--- src/rtl/collision_pkg.sv ---
// collision_pkg: shared encodings for the collision-search instruction driver
// Holds instruction-select codes, message geometry and driver FSM states.
package collision_pkg;
    localparam int MSG_W = 512;
    localparam int PAIRS = 8;
    typedef enum logic [2:0] {
        CI_BASE    = 3'd0,
        CI_START   = 3'd1,
        CI_RESULT  = 3'd2,
        CI_FOUND   = 3'd3,
        CI_DIGESTS = 3'd4
    } ci_op_e;
    typedef enum logic [2:0] {
        S_IDLE, S_LOAD, S_START, S_WAIT, S_POLL, S_FETCH, S_COUNT, S_RESP
    } state_e;
endpackage

--- src/rtl/ci_issue.sv ---
// ci_issue: one-instruction custom-instruction handshake unit
// Ports: clk_i/rst_ni clock and async active-low reset; req_i/n_i/a_i/b_i request held
// until done_o; ci_start_o/ci_n_o/ci_dataa_o/ci_datab_o/ci_done_i/ci_result_i instruction
// side; done_o/result_o completion of the outstanding request.
module ci_issue
    import collision_pkg::*;
(
    input  logic        clk_i,
    input  logic        rst_ni,
    input  logic        req_i,
    input  logic [2:0]  n_i,
    input  logic [31:0] a_i,
    input  logic [31:0] b_i,
    output logic        ci_start_o,
    output logic [2:0]  ci_n_o,
    output logic [31:0] ci_dataa_o,
    output logic [31:0] ci_datab_o,
    input  logic        ci_done_i,
    input  logic [31:0] ci_result_i,
    output logic        done_o,
    output logic [31:0] result_o
);
    logic        busy_q, busy_d;
    logic [2:0]  n_q;
    logic [31:0] a_q, b_q;
    // Start fires only when nothing is outstanding, so the next issue lands the cycle after done.
    assign ci_start_o = req_i & ~busy_q;
    // Done is honoured only for an instruction in flight; stray done pulses are dropped.
    assign done_o     = (ci_start_o | busy_q) & ci_done_i;
    assign result_o   = ci_result_i;
    assign busy_d     = busy_q ? ~ci_done_i : ci_start_o & ~ci_done_i;
    // Operands come straight from the request in the start cycle, then from the held copy.
    assign ci_n_o     = busy_q ? n_q : ci_start_o ? n_i : CI_BASE;
    assign ci_dataa_o = busy_q ? a_q : ci_start_o ? a_i : 32'd0;
    assign ci_datab_o = busy_q ? b_q : ci_start_o ? b_i : 32'd0;
    always_ff @(posedge clk_i or negedge rst_ni) begin
        if (!rst_ni) begin
            busy_q <= 1'b0;
            n_q    <= CI_BASE;
            a_q    <= 32'd0;
            b_q    <= 32'd0;
        end else begin
            busy_q <= busy_d;
            if (ci_start_o) begin
                n_q <= n_i;
                a_q <= a_i;
                b_q <= b_i;
            end
        end
    end
endmodule

--- src/rtl/collision_driver.sv ---
// collision_driver: runs one collision-search job over the custom-instruction interface
// Ports: clk_i/reset_n_i clock and async active-low reset; cmd_* job request (message,
// target); abort_i stops polling; ci_* instruction-side signals; rsp_* valid/ready result.
module collision_driver
    import collision_pkg::*;
#(
    parameter int unsigned POLL_INTERVAL = 16,
    parameter int unsigned MAX_POLLS     = 0
) (
    input  logic             clk_i,
    input  logic             reset_n_i,
    input  logic             cmd_valid_i,
    output logic             cmd_ready_o,
    input  logic [MSG_W-1:0] cmd_message_i,
    input  logic [31:0]      cmd_target_i,
    input  logic             abort_i,
    output logic             ci_clk_en_o,
    output logic             ci_start_o,
    output logic [2:0]       ci_n_o,
    output logic [31:0]      ci_dataa_o,
    output logic [31:0]      ci_datab_o,
    input  logic             ci_done_i,
    input  logic [31:0]      ci_result_i,
    output logic             rsp_valid_o,
    input  logic             rsp_ready_i,
    output logic             rsp_found_o,
    output logic [31:0]      rsp_counter_o,
    output logic [31:0]      rsp_digests_o
);
    localparam int WW = $clog2(POLL_INTERVAL + 1);
    state_e           state_q, state_d;
    logic [MSG_W-1:0] msg_q, msg_d;
    logic [31:0]      target_q, target_d, polls_q, polls_d, polls_inc;
    logic [31:0]      counter_q, counter_d, digests_q, digests_d;
    logic [2:0]       k_q, k_d;
    logic [WW-1:0]    wait_q, wait_d;
    logic             abort_q, abort_d, found_q, found_d;
    logic             req, done, abort_now, timeout;
    logic [2:0]       n_req;
    logic [31:0]      a_req, b_req, result;
    logic [8:0]       hi;
    ci_issue u_issue (
        .clk_i      (clk_i),
        .rst_ni     (reset_n_i),
        .req_i      (req),
        .n_i        (n_req),
        .a_i        (a_req),
        .b_i        (b_req),
        .ci_start_o (ci_start_o),
        .ci_n_o     (ci_n_o),
        .ci_dataa_o (ci_dataa_o),
        .ci_datab_o (ci_datab_o),
        .ci_done_i  (ci_done_i),
        .ci_result_i(ci_result_i),
        .done_o     (done),
        .result_o   (result)
    );
    assign ci_clk_en_o   = reset_n_i;
    assign cmd_ready_o   = state_q == S_IDLE;
    assign rsp_valid_o   = state_q == S_RESP;
    assign rsp_found_o   = found_q;
    assign rsp_counter_o = counter_q;
    assign rsp_digests_o = digests_q;
    // Pair k occupies msg[511-64k -: 64], A word first.
    assign hi        = 9'd511 - {k_q, 6'd0};
    assign abort_now = abort_q | abort_i;
    assign polls_inc = &polls_q ? polls_q : polls_q + 32'd1;
    assign timeout   = (MAX_POLLS != 0) && (polls_inc == MAX_POLLS);
    always_comb begin
        state_d   = state_q;
        msg_d     = msg_q;
        target_d  = target_q;
        polls_d   = polls_q;
        counter_d = counter_q;
        digests_d = digests_q;
        k_d       = k_q;
        wait_d    = wait_q;
        abort_d   = abort_q;
        found_d   = found_q;
        req       = 1'b0;
        n_req     = CI_BASE;
        a_req     = 32'd0;
        b_req     = 32'd0;
        case (state_q)
            S_IDLE: if (cmd_valid_i) begin
                msg_d     = cmd_message_i;
                target_d  = cmd_target_i;
                k_d       = 3'd0;
                polls_d   = 32'd0;
                abort_d   = 1'b0;
                found_d   = 1'b0;
                counter_d = 32'd0;
                digests_d = 32'd0;
                state_d   = S_LOAD;
            end
            S_LOAD: begin
                req   = 1'b1;
                a_req = msg_q[hi -: 32];
                b_req = msg_q[hi - 9'd32 -: 32];
                if (done) begin
                    k_d     = k_q + 3'd1;
                    state_d = k_q == 3'(PAIRS - 1) ? S_START : S_LOAD;
                end
            end
            S_START: begin
                req   = 1'b1;
                n_req = CI_START;
                a_req = target_q;
                if (done) begin
                    wait_d  = '0;
                    state_d = S_WAIT;
                end
            end
            S_WAIT: begin
                abort_d = abort_now;
                if (wait_q == WW'(POLL_INTERVAL - 1)) state_d = abort_now ? S_COUNT : S_POLL;
                else wait_d = wait_q + 1'b1;
            end
            S_POLL: begin
                abort_d = abort_now;
                req     = 1'b1;
                n_req   = CI_FOUND;
                if (done) begin
                    polls_d = polls_inc;
                    wait_d  = '0;
                    // A hit wins over both a pending abort and the poll limit.
                    state_d = result[0] ? S_FETCH : (abort_now || timeout) ? S_COUNT : S_WAIT;
                end
            end
            S_FETCH: begin
                req   = 1'b1;
                n_req = CI_RESULT;
                if (done) begin
                    counter_d = result;
                    found_d   = 1'b1;
                    state_d   = S_COUNT;
                end
            end
            S_COUNT: begin
                req   = 1'b1;
                n_req = CI_DIGESTS;
                if (done) begin
                    digests_d = result;
                    state_d   = S_RESP;
                end
            end
            S_RESP: if (rsp_ready_i) state_d = S_IDLE;
            default: state_d = S_IDLE;
        endcase
    end
    always_ff @(posedge clk_i or negedge reset_n_i) begin
        if (!reset_n_i) begin
            state_q   <= S_IDLE;
            msg_q     <= '0;
            target_q  <= 32'd0;
            polls_q   <= 32'd0;
            counter_q <= 32'd0;
            digests_q <= 32'd0;
            k_q       <= 3'd0;
            wait_q    <= '0;
            abort_q   <= 1'b0;
            found_q   <= 1'b0;
        end else begin
            state_q   <= state_d;
            msg_q     <= msg_d;
            target_q  <= target_d;
            polls_q   <= polls_d;
            counter_q <= counter_d;
            digests_q <= digests_d;
            k_q       <= k_d;
            wait_q    <= wait_d;
            abort_q   <= abort_d;
            found_q   <= found_d;
        end
    end
endmodule

--- config.mk ---
export PLATFORM = ihp-sg13g2
export DESIGN_NAME = collision_driver
export DESIGN_NICKNAME = d
export VERILOG_FILES = /design/src/rtl/collision_pkg.sv /design/src/rtl/ci_issue.sv /design/src/rtl/collision_driver.sv
export SDC_FILE = /design/constraint.sdc
export NUM_CORES = 2
export LEC_CHECK = 0
export ABC_AREA = 1
export BUFFER_PORTS_ARGS = -buffer_cell sg13g2_buf_2
export CAP_MARGIN = 30
export CORE_MARGIN = 20
export CORE_UTILIZATION = 35
export CTS_CLUSTER_DIAMETER = 150
export DETAILED_ROUTE_END_ITERATION = 12
export GPL_TIMING_DRIVEN = 0
export PLACE_DENSITY = 0.59
export SLEW_MARGIN = 10
export SYNTH_ARGS = -nofsm -noshare
export SYNTH_HDL_FRONTEND = slang
export SYNTH_HIERARCHICAL = 1
export SYNTH_SLANG_ARGS = --single-unit
--- constraint.sdc ---
create_clock -name clk_i -period 1.5 [get_ports clk_i]
set_input_delay 0.15 -clock clk_i [delete_from_list [all_inputs] [get_ports clk_i]]
set_output_delay 0.15 -clock clk_i [all_outputs]
set_load 0.05 [all_outputs]
==> impl_metrics.json <==
{
  "fin_nets": 5559,
  "die_h_um": 458,
  "drt_iter0_drc": 2455,
  "start_util_pct": 35.5,
  "die_area_sq_mm": 0.210,
  "yosysTopAreaCellShare_pct": 55.1,
  "slowest_delay_ns": 0.18,
  "syn-num-nets": 3667,
  "crit_path_top_delay_cell": "dfrbpq_1",
  "final_area_sq_mm": 0.0913,
  "drv_fanout": 1,
  "n_fill_cell": 9025,
  "rsz0062_at_grt": "true",
  "dp_cells": 4086,
  "hp-class": "primary input to flop",
  "power_density_mw_per_mm2": 980,
  "wire_per_inst_um": 47.3,
  "critPathLaunchType": "flop",
  "seq_area_frac_synth_pct": 55.1,
  "regArea_sq_mm": 0.0338,
  "yosysWarnings": 4,
  "setup_tns_ns": -152.82,
  "worstMarginPinSlew_ns": 0.469,
  "yosys-top-cells-area": "dfrbpq_1 55%, mux2_1 15%, nand2_1 6.3%, nand3_1 4.9%, buf_16 4.6%",
  "clock-sinks": 689,
  "portBuffers": 685,
  "critPathCapture": "u_issue/b_q[8]$_DFFE_PN0P_",
  "post_dp_cell_area_sq_mm": 0.0699,
  "crit_start": "k_q[0]$_DFFE_PN0P_",
  "cts_root_buffer": "buf_16",
  "critPathKind": "flop to flop",
  "nWellTaps": 0,
  "antenna_found_initial": 5,
  "postRouteAntennaNets": 0,
  "synthDominantAreaCellType": "dfrbpq_1",
  "critPathTopFamily": "buffers and inverters",
  "min_period_ns": 2.31,
  "cts_buffer_depth": 3,
  "drt_pass1_iterations": 5,
  "hold_viol": 0,
  "core_area_sq_mm": 0.172,
  "ys_types": 26,
  "crit_buf_inv": 19,
  "slew_headroom_pct": 81.3,
  "totalWireLength_um": 236000,
  "grt_max_degree": 17,
  "crit_fanout": 8,
  "max_freq_mhz": 433,
  "cp_common_cell": "buf_1",
  "cts-htree-levels": 4,
  "fp.dieW_um": 458,
  "grt_pass1_vias": 32000,
  "grtUsageTotal_pct": 14.1,
  "violations": "fanout limit, setup timing",
  "fin_cells": 4986,
  "area_growth_pct": 49.1,
  "synth_top_flop_cell": "dfrbpq_1",
  "critPathArrivalTime_ns": 2.54,
  "period_share_pct": 154,
  "synth_common_cells": "689 x dfrbpq_1, 531 x nand2_1, 509 x mux2_1",
  "synth_cells": 3085,
  "rrSetupSlack_ns": -0.81,
  "yosysMostFrequentCell": "dfrbpq_1",
  "worstReg2RegEnd": "u_issue/b_q[8]$_DFFE_PN0P_",
  "crit_required_ns": 1.73,
  "setup_viol": 679,
  "post_drt_via_cell_ratio": 6.30,
  "rows": 109,
  "clk_latency_ns": 0.36,
  "multi_input_area_sq_mm": 0.0227,
  "reg2reg_depth": 26,
  "syn_avg_cell_area_sq_um": 19.8,
  "status": "complete, but fails checks",
  "cap_violations": 0,
  "grt_pass1_wl_um": 312000,
  "endpoint_kind": "flop",
  "synth-seq-cells": 689,
  "synth_area_sq_mm": 0.0612,
  "rr_startpoint": "k_q[0]$_DFFE_PN0P_",
  "fin_ws_ns": -0.812,
  "tritoncts": "built",
  "drv_slew": 0,
  "dpl.hpwl_um": 185000,
  "cts_buffers": 104,
  "skew_ns": 0.0171,
  "vdd_drop_max_v": 0.0343,
  "path_clk_slew_ns": 0.03,
  "num_vias": 31400,
  "place.gp.congestion": 0.554,
  "antennaDiodeCount": 0,
  "cp_num_cells": 26,
  "drcViolationCount": 0,
  "drive_gt1_share_pct": 26.9,
  "grt-ovfl-total": 0,
  "ios": 718,
  "p_leak_uw": 6.05
}
-- sequential cells by signal, summed over array words and instances (netlist names) --
name and cells:
msg_q 512, rsp_counter_o 32, rsp_digests_o 32, target_q 32
u_issue/a_q 32, u_issue/b_q 32, wait_q 5, k_q 3
state_q 3, u_issue/n_q 3, abort_q 1, rsp_found_o 1
u_issue/busy_q 1
-- kinds of logic (layout without fill, tap and decap cells) --
| group | Yosys count | count (layout) | synth area share [%] |
|---|---|---|---|
| and+or+nand+nor | 1228 | 1228 | 16.5 |
| muxes | 509 | 509 | 15.1 |
| xor gates and xnor gates | 1 | 1 | 0.0237 |
| AOI/OAI and AO/OA | 283 | 283 | 4.35 |
| DFF | 689 | 689 | 55.1 |
| buffers and inverters | 375 | 2276 | 8.97 |
-- report_power, final --
group	internal (uW)	total (uW)	switching, uW
clock	11000	17100	6030
sequential	37100	40100	3020
combinational	16300	32300	15900
total	64400	89400	25000
-- worst min-delay path, cell delays in order --
cell and delay, ns:
buf_2 0.06, inv_1 0.03, nand3_1 0.05, o21ai_1 0.08, nand2_1 0.05, o21ai_1 0.04
-- metal layers --
metal	share of wire (%)	track usage [%]	vias up	wire length (um)
Metal3	46	23.4	1347	108000
Metal2	48	32.3	15300	112000
Metal5	0.069	0	-	162
Metal1	-	-	14700	-
Metal4	6.4	1.57	24	15000
-- area by class of cell --
type | count | share of cell area (%)
Buffer | 244 | 6.17
Clock buffer | 114 | 5.67
Clock inverter | 1 | 0.00596
Inverter | 126 | 0.873
Multi-Input combinational cell | 2021 | 24.9
Sequential cell | 689 | 37.0
Timing Repair Buffer | 1791 | 25.4
-- worst min path at each step --
stage / start / cells after the start / to / slack, ns
after floorplan: ci_done_i / 1 / u_issue/busy_q$_DFF_PN0_ / 0.20
after global placement: wait_q[4]$_DFFE_PN0P_ / 2 / wait_q[4]$_DFFE_PN0P_ / 0.26
after detailed placement: wait_q[4]$_DFFE_PN0P_ / 2 / wait_q[4]$_DFFE_PN0P_ / 0.27
after CTS: cmd_valid_i / 6 / abort_q$_DFFE_PN0P_ / 0.08
after global routing: cmd_valid_i / 6 / abort_q$_DFFE_PN0P_ / 0.10
final: cmd_valid_i / 6 / abort_q$_DFFE_PN0P_ / 0.15
-- per-stage QoR --
stage | power, uW | utilization, % | hold slack [ns] | setup slack [ns]
floorplan | 56000 | - | 0.203 | -0.167
global route | 92400 | 53.0 | 0.101 | -0.968
CTS | 87400 | 52.0 | 0.0762 | -0.844
detailed placement | 65900 | 40.6 | 0.266 | -1.70
finish | 89400 | 53.0 | 0.152 | -0.812
global placement | 65100 | 39.2 | 0.262 | -8.17
-- what timing repair did --
item | in CTS | in global routing
setup buffers | 212 | 87
gates cloned | 0 | 0
hold endpoints to repair | 608 | 0
gates resized for setup | 549 | 243
pin swaps | 120 | 128
hold buffers | 577 | 0
setup endpoints to repair | 657 | 701
-- cells in the final DEF, fill, tap and decap left out, types with 20 or more instances in the layout --
master / count
nor2_1: 76
buf_2: 686
buf_1: 431
nor3_2: 20
nand3_1: 328
buf_8: 176
nand2b_1: 190
nand2_2: 124
nor2b_1: 27
buf_4: 51
dlygate4sd3_1: 577
inv_1: 116
dfrbpq_1: 687
o21ai_1: 82
a21oi_1: 149
mux2_1: 509
buf_16: 228
nand2_1: 413
a22oi_1: 30
Power figures use the tool's default switching activity.
